==> src/rtl/fnc_uart_rx.sv <==
// 8N1 UART receiver: synchronized rxd, mid-bit sampling at N clocks per bit,
// single-entry holding register with sticky framing and overrun flags.
module fnc_uart_rx #(
    parameter int SYNC_STG = 2
) (
    input  logic        clk,
    input  logic        rst,
    input  logic        uart_en,
    input  logic [31:0] refclk_st,
    input  logic        rxd,
    input  logic        rx_rd,
    input  logic        rx_clr,
    output logic [7:0]  rx_data,
    output logic        rx_full,
    output logic        rx_valid,
    output logic        rx_ferr,
    output logic        rx_ovr,
    output logic        rx_busy
);

    typedef enum logic [1:0] {
        S_IDLE,
        S_START,
        S_DATA,
        S_STOP
    } state_t;

    state_t              r_state;
    logic [SYNC_STG-1:0] r_sync;
    logic                r_prev;
    logic [31:0]         r_n;
    logic [31:0]         r_cnt;
    logic [2:0]          r_bit;
    logic [7:0]          r_shift;

    logic w_rxd_s;
    logic w_fall;
    logic w_tick_half;
    logic w_tick_bit;
    logic w_stop_smp;
    logic w_load;
    logic w_ovr_set;
    logic w_ferr_set;

    assign w_rxd_s     = r_sync[SYNC_STG-1];
    assign w_fall      = r_prev & ~w_rxd_s;
    assign w_tick_half = (r_cnt == ({1'b0, r_n[31:1]} - 32'd1));
    assign w_tick_bit  = (r_cnt == (r_n - 32'd1));
    // A disabled receiver never reaches its stop sample.
    assign w_stop_smp  = uart_en & (r_state == S_STOP) & w_tick_bit;
    assign w_load      = w_stop_smp & w_rxd_s & (~rx_full | rx_rd);
    assign w_ovr_set   = w_stop_smp & w_rxd_s & rx_full & ~rx_rd;
    assign w_ferr_set  = w_stop_smp & ~w_rxd_s;

    assign rx_busy = (r_state != S_IDLE);

    always_ff @(posedge clk) begin
        if (rst) begin
            r_state  <= S_IDLE;
            r_sync   <= '1;
            r_prev   <= 1'b1;
            r_n      <= 32'd0;
            r_cnt    <= 32'd0;
            r_bit    <= 3'd0;
            r_shift  <= 8'h00;
            rx_data  <= 8'h00;
            rx_full  <= 1'b0;
            rx_valid <= 1'b0;
            rx_ferr  <= 1'b0;
            rx_ovr   <= 1'b0;
        end else begin
            r_sync   <= {r_sync[SYNC_STG-2:0], rxd};
            r_prev   <= w_rxd_s;
            rx_valid <= w_load;
            rx_full  <= w_load | (rx_full & ~rx_rd);
            rx_ferr  <= w_ferr_set | (rx_ferr & ~rx_clr);
            rx_ovr   <= w_ovr_set | (rx_ovr & ~rx_clr);
            if (w_load) begin
                rx_data <= r_shift;
            end
            if (!uart_en) begin
                r_state <= S_IDLE;
                r_cnt   <= 32'd0;
            end else begin
                unique case (r_state)
                    S_IDLE: begin
                        r_cnt <= 32'd0;
                        if (w_fall) begin
                            r_state <= S_START;
                            r_n     <= refclk_st;
                        end
                    end
                    S_START: begin
                        if (w_tick_half) begin
                            r_cnt   <= 32'd0;
                            r_bit   <= 3'd0;
                            r_state <= w_rxd_s ? S_IDLE : S_DATA;
                        end else begin
                            r_cnt <= r_cnt + 32'd1;
                        end
                    end
                    S_DATA: begin
                        if (w_tick_bit) begin
                            r_cnt   <= 32'd0;
                            r_shift <= {w_rxd_s, r_shift[7:1]};
                            r_bit   <= r_bit + 3'd1;
                            if (r_bit == 3'd7) begin
                                r_state <= S_STOP;
                            end
                        end else begin
                            r_cnt <= r_cnt + 32'd1;
                        end
                    end
                    S_STOP: begin
                        if (w_tick_bit) begin
                            r_cnt   <= 32'd0;
                            r_state <= S_IDLE;
                        end else begin
                            r_cnt <= r_cnt + 32'd1;
                        end
                    end
                endcase
            end
        end
    end

endmodule

==> config.mk <==
export PLATFORM = ihp-sg13g2
export DESIGN_NAME = fnc_uart_rx
export DESIGN_NICKNAME = d
export VERILOG_FILES = /design/src/rtl/fnc_uart_rx.sv
export SDC_FILE = /design/constraint.sdc
export NUM_CORES = 1
export LEC_CHECK = 0
export BUFFER_PORTS_ARGS = -buffer_cell sg13g2_buf_2
export CORE_MARGIN = 20
export CORE_UTILIZATION = 46
export CTS_CLUSTER_SIZE = 5
export DETAILED_ROUTE_END_ITERATION = 8
export PLACE_DENSITY_LB_ADDON = 0.15
export SLEW_MARGIN = 20
export SYNTH_ARGS = -nofsm -noshare
export SYNTH_HDL_FRONTEND = slang
export SYNTH_SLANG_ARGS = --single-unit
export TNS_END_PERCENT = 5
==> constraint.sdc <==
create_clock -name clk -period 2.1 [get_ports clk]
set_input_delay 0.315 -clock clk [delete_from_list [all_inputs] [get_ports clk]]
set_output_delay 0.315 -clock clk [all_outputs]
set_load 0.02 [all_outputs]
# Yosys cells after proc, flatten, opt, wreduce, memory -nomap -nowiden
# Index checks and enable logic that the tools add are counted.
# totals
ff_bits	92
input_bits	38
output_inout_bits	13
word_cells	69
# classes
addsub	4
eq_ne	11
muxes	13
bitwise_logic	20
reduce_logical	9
# op_table
cell	n
$pmux W32 S3	1
$eq A32 B32 Y1	2
$mux W32	2
$add A32 B1 Y32 const B	1
$sub A31 B1 Y32 const B	1
$sub A32 B1 Y32 const B	1
$mux W2	6
$and A1 B1 Y1	11
$ne A2 B2 Y1 const B	5
$pmux W2 S4	1
$mux W3	2
$pmux W3 S2	1
$reduce_and A3 Y1	2
$not A1 Y1	5
$reduce_and A5 Y1	1
$eq A2 B2 Y1 const B	2
$or A1 B1 Y1	4
$reduce_and A4 Y1	1
$reduce_bool A2 Y1	2
$reduce_or A2 Y1	2
$add A3 B1 Y3 const B	1
$eq A3 B3 Y1 const B	1
$eq A2 B1 Y1 const B	1
$logic_not A2 Y1	1

# Longest topological paths before layout
# Gate-level depths: netlist of run 1.
# logic_depth
depth_word	7
depth_mapped	14
depth_no_buf	9

# Worst setup path before layout of run 1
# Ideal clock, no wire load.
# synth_path
path_type	register to register
start	reg r_n[3]
end	reg rx_data[0]
setup_time_ns	0.125
arrival_time_ns	1.921
path_slack_ns	0.055
stages_incl_launch_ff	14
synth_period_minus_slack_ns	2.045
path_cell_list	dfrbpq_1 -> buf_4 -> nor4_2 -> buf_2 -> nand4_1 -> buf_2 -> or3_1 -> a221oi_1 -> nand4_1 -> nor4_2 -> nand4_1 -> buf_4 -> mux2_1 -> nor2b_1
# synth_between
elab_chain_len	5
# synth_rtl
item	line	text
start, declared	31	logic [31:0] r_n;
start signal, assigned	90	r_n <= refclk_st;
$sub A32 B1 Y32	48	assign w_tick_bit = (r_cnt == (r_n - 32'd1));
$eq A32 B32 Y1	48	
$and A1 B1 Y1	50	assign w_stop_smp = uart_en & (r_state == S_STOP) & w_tick_bit;
$and A1 B1 Y1 (2 in series)	51	assign w_load = w_stop_smp & w_rxd_s & (~rx_full | rx_rd);
end signal, assigned	79	rx_data <= r_shift;
end, declared	13	output logic [7:0] rx_data,
# Every way passes these cells.
# A chain may end at the register's enable or synchronous reset.

# Worst setup path in the final report of run 1
# layout_path
start	reg r_n[5]
end	reg r_bit[0]
# layout_between
elab_chain_len	4
elab_cells_between_ends	7
# layout_rtl
item	line	text
$sub A32 B1 Y32 or $sub A31 B1 Y32 (tied branches)	48, 47	
$eq A32 B32 Y1, on equally long branches	48, 47	
$ne A2 B2 Y1 (no line)	--	
$reduce_and A4 Y1 (no line) (*)	--	
end signal, assigned	106	r_bit <= r_bit + 3'd1;
end, declared	33	logic [2:0] r_bit;
# Every way passes the cells marked *; elsewhere a longest branch is shown, timed or not.

==> results of run 1 <==
per-layer routing:
metal | vias to the layer above | wire length, um
Metal2 | 2743 | 12700
Metal4 | 2 | 1100
Metal3 | 186 | 11000
Metal5 | - | 28
Metal1 | 3249 | -
metrics by stage:
| step | instances | worst slack (ns) |
|---|---|---|
| 2_1_floorplan | 916 | 0.0548 |
| 5_1_grt | 1063 | -0.274 |
| 3_3_place_gp | 1018 | -0.0721 |
| 3_5_place_dp | 1018 | -0.125 |
| 4_1_cts | 1055 | -0.00766 |
| 6_report | 1063 | -0.0984 |
cell usage after synthesis (13+ instances only):
cell / instances
sg13g2_nor4_1: 28
sg13g2_dfrbpq_1: 92
sg13g2_nor2b_1: 37
sg13g2_xor2_1: 30
sg13g2_or2_1: 13
sg13g2_nand4_1: 32
sg13g2_nand3b_1: 14
sg13g2_a21oi_1: 48
sg13g2_buf_1: 74
sg13g2_o21ai_1: 22
sg13g2_nand2_1: 92
sg13g2_mux2_1: 29
sg13g2_nor3_1: 29
sg13g2_nand3_1: 28
sg13g2_xnor2_1: 65
sg13g2_nand2b_1: 21
sg13g2_nor2_1: 60
sg13g2_inv_1: 20
what timing repair did:
item	4_1_cts	5_1_grt
setup buffers	17	8
resized for setup	28	20
setup endpoints to repair	51	56
pin swaps	27	27
state kept, by name, indices dropped and copies added (netlist names):
signal,count
r_state,2
rx_data,8
r_n,32
r_prev,1
r_cnt,32
rx_valid,1
rx_full,1
r_shift,8
r_bit,3
rx_ovr,1
rx_ferr,1
r_sync,2
worst max-delay path, stage by stage (launching register included):
cell,delay [ns]
sg13g2_dfrbpq_2,0.19
sg13g2_nor4_2,0.22
sg13g2_buf_2,0.15
sg13g2_buf_8,0.08
sg13g2_nand3b_1,0.09
sg13g2_a221oi_1,0.17
sg13g2_and4_1,0.23
sg13g2_nand4_1,0.14
sg13g2_buf_2,0.12
sg13g2_or4_1,0.27
sg13g2_o21ai_1,0.07
sg13g2_buf_2,0.12
sg13g2_mux2_1,0.17
sg13g2_nor2_2,0.05
cells in the final DEF, fill, tap and decap left out, drive strengths merged:
master,n
a21o,2
a21oi,48
a221oi,8
a22oi,5
and2,10
and3,6
and4,11
buf,240
dfrbpq,92
inv,24
mux2,29
nand2,92
nand2b,21
nand3,28
nand3b,14
nand4,32
nor2,60
nor2b,37
nor3,31
nor4,33
o21ai,22
or2,13
or3,10
or4,8
tiehi,92
xnor2,65
xor2,30
how the worst max path moves through the flow:
| stage | endpoint | slack (ns) | cells after the start |
|---|---|---|---|
| after global routing | r_cnt[18] | -0.27 | 17 |
| final | r_bit[0] | -0.1 | 13 |
| after CTS | r_cnt[19] | -0.008 | 13 |
| after floorplan | rx_data[0] | 0.05 | 13 |
| after global placement | r_cnt[30] | -0.07 | 13 |
| after detailed placement | r_cnt[16] | -0.12 | 14 |
cell families (layout without fill, tap and decap cells):
group | after synthesis | count (layout) | share of synthesized area [%]
simple gates | 406 | 406 | 31.5
buf+inv | 117 | 264 | 8.48
xor+xnor | 95 | 95 | 11.4
flops | 92 | 92 | 37.3
compound gates | 85 | 85 | 6.88
mux | 29 | 29 | 4.36
other cells | 1 | 92 | 0.0601
area by class of cell:
type | instances | share of cell area, %
Tie cell | 92 | 4.51
Clock inverter | 4 | 0.147
Sequential cell | 92 | 30.5
Timing Repair Buffer | 223 | 13.7
Clock buffer | 17 | 5.07
Inverter | 20 | 0.736
Multi-Input combinational cell | 615 | 45.4
power groups by stage:
stage / Sequential [mW] / Combinational, mW / Clock (mW)
global route: 2.39 / 0.547 / 1.79
detailed placement: 2.42 / 0.452 / 0
finish: 2.40 / 0.500 / 1.69
floorplan: 2.41 / 0.303 / 0
CTS: 2.39 / 0.478 / 1.72
global placement: 2.42 / 0.442 / 0
==> results.md, run 1 <==
* Number of search-and-repair iterations in the first detailed-routing pass at 4
* H-tree levels at 4
* Via density per instance at 5.81
* Post-route setup slack at -0.0984 ns
* Switching share of power at 17.8%
* P_leak at 762 nW
* Top achievable clock speed at 455 MHz
* Endpoint of the lowest-slack register-to-register path: r_bit[0]
* Via count of the first global-routing pass at 6252
* Number of synthesized register bits at 92
* Storage element area at 4510 sq um
* Antenna Nets Post-Route at 0
* Via count at 6180
* Share of power burned in combinational logic at 10.9%
* Relative contribution of sequential cells to total power at 52.3%
* Critical path arrival at 2.38 ns
* Setup TNS at -2.54 ns
* Total area of multi-input combinational cells at 6710 sq um
* Max-cap violation count at 0
* Area overhead of the layout relative to synthesis at 22.4%
* Clock tree skew after final layout at 0.0161 ns
* Crit Path Category: register to register
* Number of max-fanout violations in the final report at 1
* Chip height at 202 um
* Share of final-layout standard cells stronger than drive strength 1 at 13.8%
* Portion of the post-synthesis area used by sequential elements at 37.3%
* Worst-case headroom to the max-slew limit at 85.8%
* Max IR drop VDD at 6.49 mV
* Dominant cell type by area after synthesis: sg13g2_dfrbpq_1
* Maximum buffer depth of the clock tree at 2
* Post-layout min period at 2.20 ns
* Routing usage on Metal4 at 0.237%
* Horizontal die dimension at 202 um
* Wire length of the first global-routing pass at 39900 um
* Largest net degree at the start of global routing at 17
* Slew of the pin with the lowest slew margin at 0.357 ns
* Run status: finished, violations left
* Hold path endpoint: r_n[8]
* CTS Hold Buffers Added at 0
* Net count reported at finish at 1099
* Mean area per synthesized cell at 14.6 sq um
* Initial cell density of the core at 47.0%
* Number of cells on the worst reg-to-reg path at 13
* Startpoint kind of the worst setup timing path: register
* Total gr overflow at 0
* Placed instance area at 13600 sq um
* Post-detailed-route wirelength per cell at 23.4 um
* Gr usage total at 8.23%
* Die footprint at 40800 sq um
* Top Ports at 51
* Cell area after layout at 14800 sq um
* First-iteration detailed-routing DRC count at 295
* Classification of the worst-slack hold path: primary input to register
* Kind of end point of the critical path: register
* Gr busiest metal: Metal2
* Post-Syn Area at 12100 sq um
* Number of CTS-inserted buffers at 17
* Portion of the clock cycle consumed by the worst path in the final layout at 105%
* Final setup viols at 46
* I/O Buffers at 50
* Startpoint of the most critical hold path: refclk_st[8]
* Critical Path RT at 2.28 ns
* Power dissipated by switching net loads at 0.818 mW
* Power per standard cell area at 310 nW/um^2
* Most used flip-flop cell after synthesis: sg13g2_dfrbpq_1
* Later-pin clock latency in the skew report at 0.31 ns
* Unrepaired setup endpoints after global routing: true
* Final Core Density at 57.6%
* Number of unique standard cell types used by synthesis at 33
* Estimated wirelength of the detail-placed design at 20100 um
* Initial antenna violation count at 0
* Number of well taps at 0
* Internal power contribution at 3.76 mW
* Maximum net fanout on the critical path at 7
* Worst setup path start: r_n[5]
* Reg-to-reg critical path startpoint: r_n[5]
* Dominant cells by area after synthesis: sg13g2_dfrbpq_1 37%, sg13g2_xnor2_1 7.8%, sg13g2_nand2_1 5.5%, sg13g2_buf_1 4.4%, sg13g2_mux2_1 4.4%
* Post-layout total power at 4.58 mW
* Final wirelength at 24800 um
* Total clock sinks at 92
* CORE AREA at 25700 sq um
* Final weighted congestion of routability-driven global placement at 0.529
* Final max-slew violation count at 0
* Post-synth top area share at 37.3%
* Register-to-register setup slack at -0.1 ns
* Remaining DRCs at 0
* Metal2 usage in global routing at 20.4%
* Metal3 track demand over resource at 13.2%
* FILL cells at 1391
* Antenna cell count at 0
* Post-synthesis cell count at 825
* TritonCTS clock tree: built
* Failing checks: max-fanout violations, negative setup slack
* Ys Warns at 1
* Number of failing hold endpoints at the final stage at 0
* Fraction of power consumed by the clock network at 36.8%
* Clock root buffer: sg13g2_buf_8
* Clock-pin transition on the worst setup and hold timing paths at 0.03 ns
* Hold path cells at 3
* Hold Slack at 0.177 ns
* Number of cell rows at 42
No activity file was read; power rests on OpenSTA's default activity.
==> inputs of run 2 (changes only) <==
- REMOVE_ABC_BUFFERS: not set -> 1
==> run 2 against run 1 <==
Net effect: the flow still finishes with violations (max-fanout violations, negative setup slack); wire length is 2.7% higher; sequential share of layout area is 0.33 points lower; via count is 2.6% higher; clock skew is 0.012 ns lower; cell area is 1.2% higher; worst setup slack worse by 0.044 ns; maximum frequency is 2.0% lower; non-clock buffer count is 20 higher; first-iteration DRC count is 39% higher; clock power hardly changed; global-route usage is 0.087 points higher; hold slack worse by 0.0063 ns; critical path type unchanged.
==> results.md, run 2 (synthesized netlist as in run 1, its figures left out) <==
* Net count reported at finish at 1119 (+1.8%)
* Maximum net fanout on the critical path at 5 (-2)
* Most frequent cells in the layout: 135 x sg13g2_buf_1, 92 x sg13g2_nand2_1, 92 x sg13g2_tiehi
* Area overhead of the layout relative to synthesis at 23.9%
* Initial antenna violation count at 0 (unchanged)
* Number of search-and-repair iterations in the first detailed-routing pass at 4 (unchanged)
* Top Ports at 51 (unchanged)
* Clock tree skew after final layout at 0.00400 ns (-0.0121 ns)
* Final setup viols at 56 (+22%)
* Initial cell density of the core at 47.0% (unchanged)
* Slew of the pin with the lowest slew margin at 0.328 ns (-0.0292 ns)
* Internal power contribution at 3.77 mW (+0.23%)
* Horizontal die dimension at 202 um (unchanged)
* Clock root buffer: sg13g2_buf_8
* Clock-pin transition on the worst setup and hold timing paths at 0.03 ns (about the same)
* Number of well taps at 0 (unchanged)
* Post-route setup slack at -0.142 ns (-0.0438 ns)
* Unrepaired setup endpoints after global routing: true
* Failing checks: max-fanout violations, negative setup slack
* Remaining DRCs at 0 (unchanged)
* Crit Path Category: register to register
* Chip height at 202 um (unchanged)
* Most frequent standard cell in the layout excluding fill and tap cells: sg13g2_buf_1
* Share of power burned in combinational logic at 11.2% (+0.3 points)
* Post-detailed-route wirelength per cell at 23.5 um (+0.77%)
* TritonCTS clock tree: built
* Fraction of power consumed by the clock network at 36.9% (about the same)
* Critical Path RT at 2.28 ns (about the same)
* Cell area after layout at 15000 sq um (+1.2%)
* Most used cell, CP: sg13g2_buf_2
* Cells after DPL at 1025 (+0.69%)
* Via density per instance at 5.86 (+0.71%)
* Classification of the worst-slack hold path: primary input to register
* Power per standard cell area at 308 nW/um^2 (-0.46%)
* Startpoint kind of the worst setup timing path: register
* Share of final-layout standard cells stronger than drive strength 1 at 16.1% (+2.2 points)
* Top achievable clock speed at 446 MHz (-2.0%)
* Critical path arrival at 2.42 ns (+0.04 ns)
* Antenna Nets Post-Route at 0 (unchanged)
* Estimated wirelength of the detail-placed design at 20200 um (+0.46%)
* Buffer and inverter count on the worst path at 6 (+2)
* Final weighted congestion of routability-driven global placement at 0.527 (-0.36%)
* CTS Hold Buffers Added at 0 (unchanged)
* Placed instance area at 13600 sq um (+0.28%)
* Final wirelength at 25500 um (+2.7%)
* Total gr overflow at 0 (unchanged)
* Portion of the clock cycle consumed by the worst path in the final layout at 107% (+2.1 points)
* Via count at 6341 (+2.6%)
* Worst-case headroom to the max-slew limit at 86.9% (+1.2 points)
* Final max-slew violation count at 0 (unchanged)
* Number of cell rows at 42 (unchanged)
* Gr usage total at 8.32% (+0.087 points)
* Switching share of power at 18.3% (+0.43 points)
* CP max stage cell: sg13g2_or4_1
* Number of CTS-inserted buffers at 17 (unchanged)
* Wire length of the first global-routing pass at 40000 um (+0.34%)
* Total clock sinks at 92 (unchanged)
* H-tree levels at 4 (unchanged)
* Die footprint at 40800 sq um (unchanged)
* Post-layout total power at 4.62 mW (+0.76%)
* Number of non-filler instances in the completed layout at 1083 (+1.9%)
* Antenna cell count at 0 (unchanged)
* Number of max-fanout violations in the final report at 1 (unchanged)
* P_leak at 742 nW (-2.6%)
* Kind of end point of the critical path: register
* Power dissipated by switching net loads at 0.844 mW (+3.2%)
* I/O Buffers at 50 (unchanged)
* Slowest cell delay on critical path at 0.25 ns (-0.02 ns)
* Largest net degree at the start of global routing at 17 (unchanged)
* Maximum buffer depth of the clock tree at 2 (unchanged)
* Crit-path leading delay family: simple AND/OR/NAND/NOR gates
* Later-pin clock latency in the skew report at 0.30 ns (about the same)
* Worst-case setup slack after placement at -0.262 ns (-0.137 ns)
* CORE AREA at 25700 sq um (unchanged)
* Cell Chain, Critical Path: nor4_2 -> buf_2 -> buf_1 -> nand3_1 -> or3_1 -> a221oi_1 -> buf_2 -> buf_2 -> nand4_1 -> buf_1 -> or4_1 -> o21ai_1 -> buf_2 -> mux2_1 -> nor2_2
* Post-layout min period at 2.24 ns (+0.0438 ns)
* Via count of the first global-routing pass at 6270 (+0.29%)
* Max IR drop VDD at 7.06 mV (+8.8%)
* Number of failing hold endpoints at the final stage at 0 (unchanged)
* Run status: finished, violations left
* Max-cap violation count at 0 (unchanged)
* Relative contribution of sequential cells to total power at 51.9% (-0.4 points)
* First-iteration detailed-routing DRC count at 409 (+39%)
* Biggest regs: r_cnt (32), r_n (32)
## run 2: area by class of cell
class	instances	area, sq um
tie cells	92	668
flip-flops and latches	92	4520
fillers	1444	10700
clock buffers	17	749
inverters	20	111
clock inverters	4	21.8
repair buffers	243	2170
multi-input cells	615	6740
## run 2: worst paths after layout
| path | slack (ns) | cells past startpoint | startpoint | end |
|---|---|---|---|---|
| max | -0.14 | 15 | r_n[3] | r_bit[0] |
| min | 0.17 | 2 | rst | r_n[16] |
| max reg2reg | -0.14 | 15 | r_n[3] | r_bit[0] |
| min reg2reg | 0.28 | 1 | r_sync[0] | r_sync[1] |
## run 2: worst register-to-register path, stage by stage, from the launching register on
cell and delay, ns:
sg13g2_dfrbpq_2 0.19, sg13g2_nor4_2 0.22, sg13g2_buf_2 0.15, sg13g2_buf_1 0.08
sg13g2_nand3_1 0.10, sg13g2_or3_1 0.17, sg13g2_a221oi_1 0.14, sg13g2_buf_2 0.12
sg13g2_buf_2 0.08, sg13g2_nand4_1 0.13, sg13g2_buf_1 0.11, sg13g2_or4_1 0.25
sg13g2_o21ai_1 0.07, sg13g2_buf_2 0.12, sg13g2_mux2_1 0.17, sg13g2_nor2_2 0.04
## run 2: power groups by stage
stage          registers, mW  clock network (mW)  logic, mW
2_1_floorplan           2.42                   0      0.260
3_3_place_gp            2.41                   0      0.451
3_5_place_dp            2.41                   0      0.458
4_1_cts                 2.39                1.75      0.496
5_1_grt                 2.39                1.81      0.563
6_report                2.39                1.70      0.517
## run 2: what timing repair did
item | 4_1_cts | 5_1_grt
setup buffers | 28 | 10
pin swaps | 35 | 39
setup endpoints to repair | 56 | 57
gates resized for setup | 33 | 34
hold endpoints to repair | 0 | 0
## run 2: layer usage
| layer | wire length, um | track usage, % | vias to the layer above |
|---|---|---|---|
| Metal5 | 5 | 0 | - |
| Metal4 | 1230 | 0.409 | 4 |
| Metal3 | 10800 | 13.0 | 219 |
| Metal2 | 13500 | 20.8 | 2841 |
| Metal1 | - | - | 3277 |
## run 2: per-stage QoR
stage | util (%) | hold WS [ns] | TNS, ns
6_report | 58.3 | 0.171 | -5.23
5_1_grt | 58.3 | 0.151 | -12.52
4_1_cts | 57.4 | 0.148 | -2.82
3_5_place_dp | 53.0 | 0.273 | -11.02
3_3_place_gp | 53.0 | 0.271 | -8.01
2_1_floorplan | - | 0.266 | -29.25
==> inputs of run 3 (changes only) <==
- CORE_ASPECT_RATIO: not set -> 1.4
==> run 3 against run 2 <==
Net effect: the flow still finishes with violations (max-fanout violations, negative setup slack); final cell count down 1.1%; flip-flop and latch count unchanged; register-to-register slack better by 0.02 ns; first-iteration DRC count up 10%; sequential share of layout area up 0.055 points; utilization down 0.50 points; clock power about the same; global-route usage up 0.46 points; via count down 1.3%; sequential power about the same; die area up 0.45%; maximum frequency up 0.95%; largest cell class unchanged; highest routed layer unchanged.
==> results.md, run 3 (synthesized netlist as in run 1, its figures left out) <==
* Number of non-filler instances in the completed layout at 1071 (-1.1%)
* Antenna Nets Post-Route at 0 (unchanged)
* Top achievable clock speed at 450 MHz (+0.95%)
* CP max stage cell: sg13g2_nor4_2
* Area overhead of the layout relative to synthesis at 23.7%
* Die footprint at 41000 sq um (+0.45%)
* Portion of the clock cycle consumed by the worst path in the final layout at 106% (-1.0 points)
* Metal4 wire len at 1870 um (+52%)
* Chip height at 232 um (+15%)
* Final weighted congestion of routability-driven global placement at 0.485 (-8.0%)
* Crit Path Category: register to register
* Number of CTS-inserted buffers at 17 (unchanged)
* Routed length on Metal3 at 9210 um (-15%)
* Unrepaired setup endpoints after global routing: true
* Final Core Density at 57.8% (-0.50 points)
* Cell area after layout at 14900 sq um (-0.18%)
* Cells after DPL at 1026 (+0.098%)
* Critical path arrival at 2.39 ns (-0.03 ns)
* CTS Hold Buffers Added at 0 (unchanged)
* Final wirelength at 26600 um (+4.4%)
* Failing checks: max-fanout violations, negative setup slack
* Antenna cell count at 0 (unchanged)
* Post-layout min period at 2.22 ns (-0.0211 ns)
* Via count of the first global-routing pass at 6219 (-0.81%)
* Slowest cell delay on critical path at 0.23 ns (-0.02 ns)
* Later-pin clock latency in the skew report at 0.30 ns (about the same)
* First-iteration detailed-routing DRC count at 450 (+10%)
* Top Ports at 51 (unchanged)
* Final max-slew violation count at 0 (unchanged)
* Crit-path leading delay family: simple AND/OR/NAND/NOR gates
* Via density per instance at 5.84 (-0.20%)
* Power per standard cell area at 309 nW/um^2 (about the same)
* Initial antenna violation count at 0 (unchanged)
* Maximum net fanout on the critical path at 8 (+3)
* Number of search-and-repair iterations in the first detailed-routing pass at 4 (unchanged)
* Share of final-layout standard cells stronger than drive strength 1 at 15.2% (-0.85 points)
* Slew of the pin with the lowest slew margin at 0.398 ns (+0.0707 ns)
* Number of cell rows at 50 (+19%)
* Clock tree skew after final layout at 0.00761 ns (+0.00361 ns)
* Kind of end point of the critical path: register
* Maximum buffer depth of the clock tree at 2 (unchanged)
* Placed instance area at 13600 sq um (about the same)
* Max-cap violation count at 0 (unchanged)
* Horizontal die dimension at 177 um (-12%)
* Wire length on Metal2 at 15500 um (+15%)
* Total clock sinks at 92 (unchanged)
* Via count at 6258 (-1.3%)
* Number of failing hold endpoints at the final stage at 0 (unchanged)
* Remaining DRCs at 0 (unchanged)
* Max IR drop VDD at 23.7 mV (+240%)
* Cell Chain, Critical Path: nor4_2 -> buf_8 -> buf_8 -> nand4_1 -> buf_2 -> buf_1 -> mux2_1 -> nand4_1 -> nand4_1 -> nor4_2 -> nand4_1 -> buf_8 -> mux2_1 -> nor2b_2
* Startpoint kind of the worst setup timing path: register
* H-tree levels at 4 (unchanged)
* Total gr overflow at 0 (unchanged)
* Most frequent standard cell in the layout excluding fill and tap cells: sg13g2_buf_1
* Buffer and inverter count on the worst path at 5 (-1)
* Biggest regs: r_cnt (32), r_n (32)
* CORE AREA at 25900 sq um (+0.68%)
* Clock-pin transition on the worst setup and hold timing paths at 0.03 ns (about the same)
* Wire length of the first global-routing pass at 41300 um (+3.2%)
* Classification of the worst-slack hold path: primary input to register
* Worst-case headroom to the max-slew limit at 84.1% (-2.8 points)
* Estimated wirelength of the detail-placed design at 21300 um (+5.3%)
* I/O Buffers at 50 (unchanged)
* Number of well taps at 0 (unchanged)
* Final setup viols at 55 (-1.8%)
* TritonCTS clock tree: built
* Most used cell, CP: sg13g2_nand4_1
* Initial cell density of the core at 46.7% (-0.32 points)
* Post-detailed-route wirelength per cell at 24.9 um (+5.6%)
* Number of max-fanout violations in the final report at 1 (unchanged)
* Most frequent cells in the layout: 126 x sg13g2_buf_1, 92 x sg13g2_nand2_1, 92 x sg13g2_tiehi
* Post-route setup slack at -0.121 ns (+0.0211 ns)
* Critical Path RT at 2.27 ns (about the same)
* Net count reported at finish at 1107 (-1.1%)
* Clock root buffer: sg13g2_buf_8
* Gr usage total at 8.78% (+0.46 points)
* P_leak at 759 nW (+2.2%)
* Largest net degree at the start of global routing at 17 (unchanged)
* Run status: finished, violations left
==> run 3: power breakdown <==
group / internal, mW / switching, mW
Clock: 1.15 / 0.547
Sequential: 2.39 / 0.00939
Combinational: 0.245 / 0.278
Total: 3.78 / 0.834
==> run 3: cell type report <==
class,instances,area (sq um)
inverter,20,109
multi-input combinational,615,6690
fill,1452,10900
tie,92,668
timing repair buffer,231,2180
sequential,92,4520
clock buffer,17,749
clock inverter,4,21.8
==> run 3: layer usage <==
metal   track usage, %  up-vias  part of all wire (%)
Metal2            25.3     2763                    58
Metal3            10.9      227                    35
Metal5               0        -                 0.011
Metal4           0.654        2                   7.0
Metal1               -     3266                     -
==> run 3: stage by stage <==
stage | hold WS (ns) | TNS [ns] | power, mW | setup slack (ns)
final | 0.180 | -4.03 | 4.61 | -0.121
after global routing | 0.155 | -10.99 | 4.76 | -0.218
after CTS | 0.160 | -2.25 | 4.62 | -0.0676
after detailed placement | 0.287 | -8.98 | 2.88 | -0.205
after global placement | 0.282 | -6.01 | 2.87 | -0.149
after floorplan | 0.266 | -29.25 | 2.68 | -0.733
==> run 3: worst paths after layout <==
kind,slack (ns),to,cells after the start,start
max,-0.12,rx_data[0],14,r_n[3]
min,0.18,r_sync[0],2,rxd
max reg2reg,-0.12,rx_data[0],14,r_n[3]
min reg2reg,0.29,r_sync[1],1,r_sync[0]
==> run 3: what timing repair did <==
action	CTS	global route
setup buffers	17	8
gates resized for setup	26	41
pin swaps	17	25
setup endpoints to repair	57	57
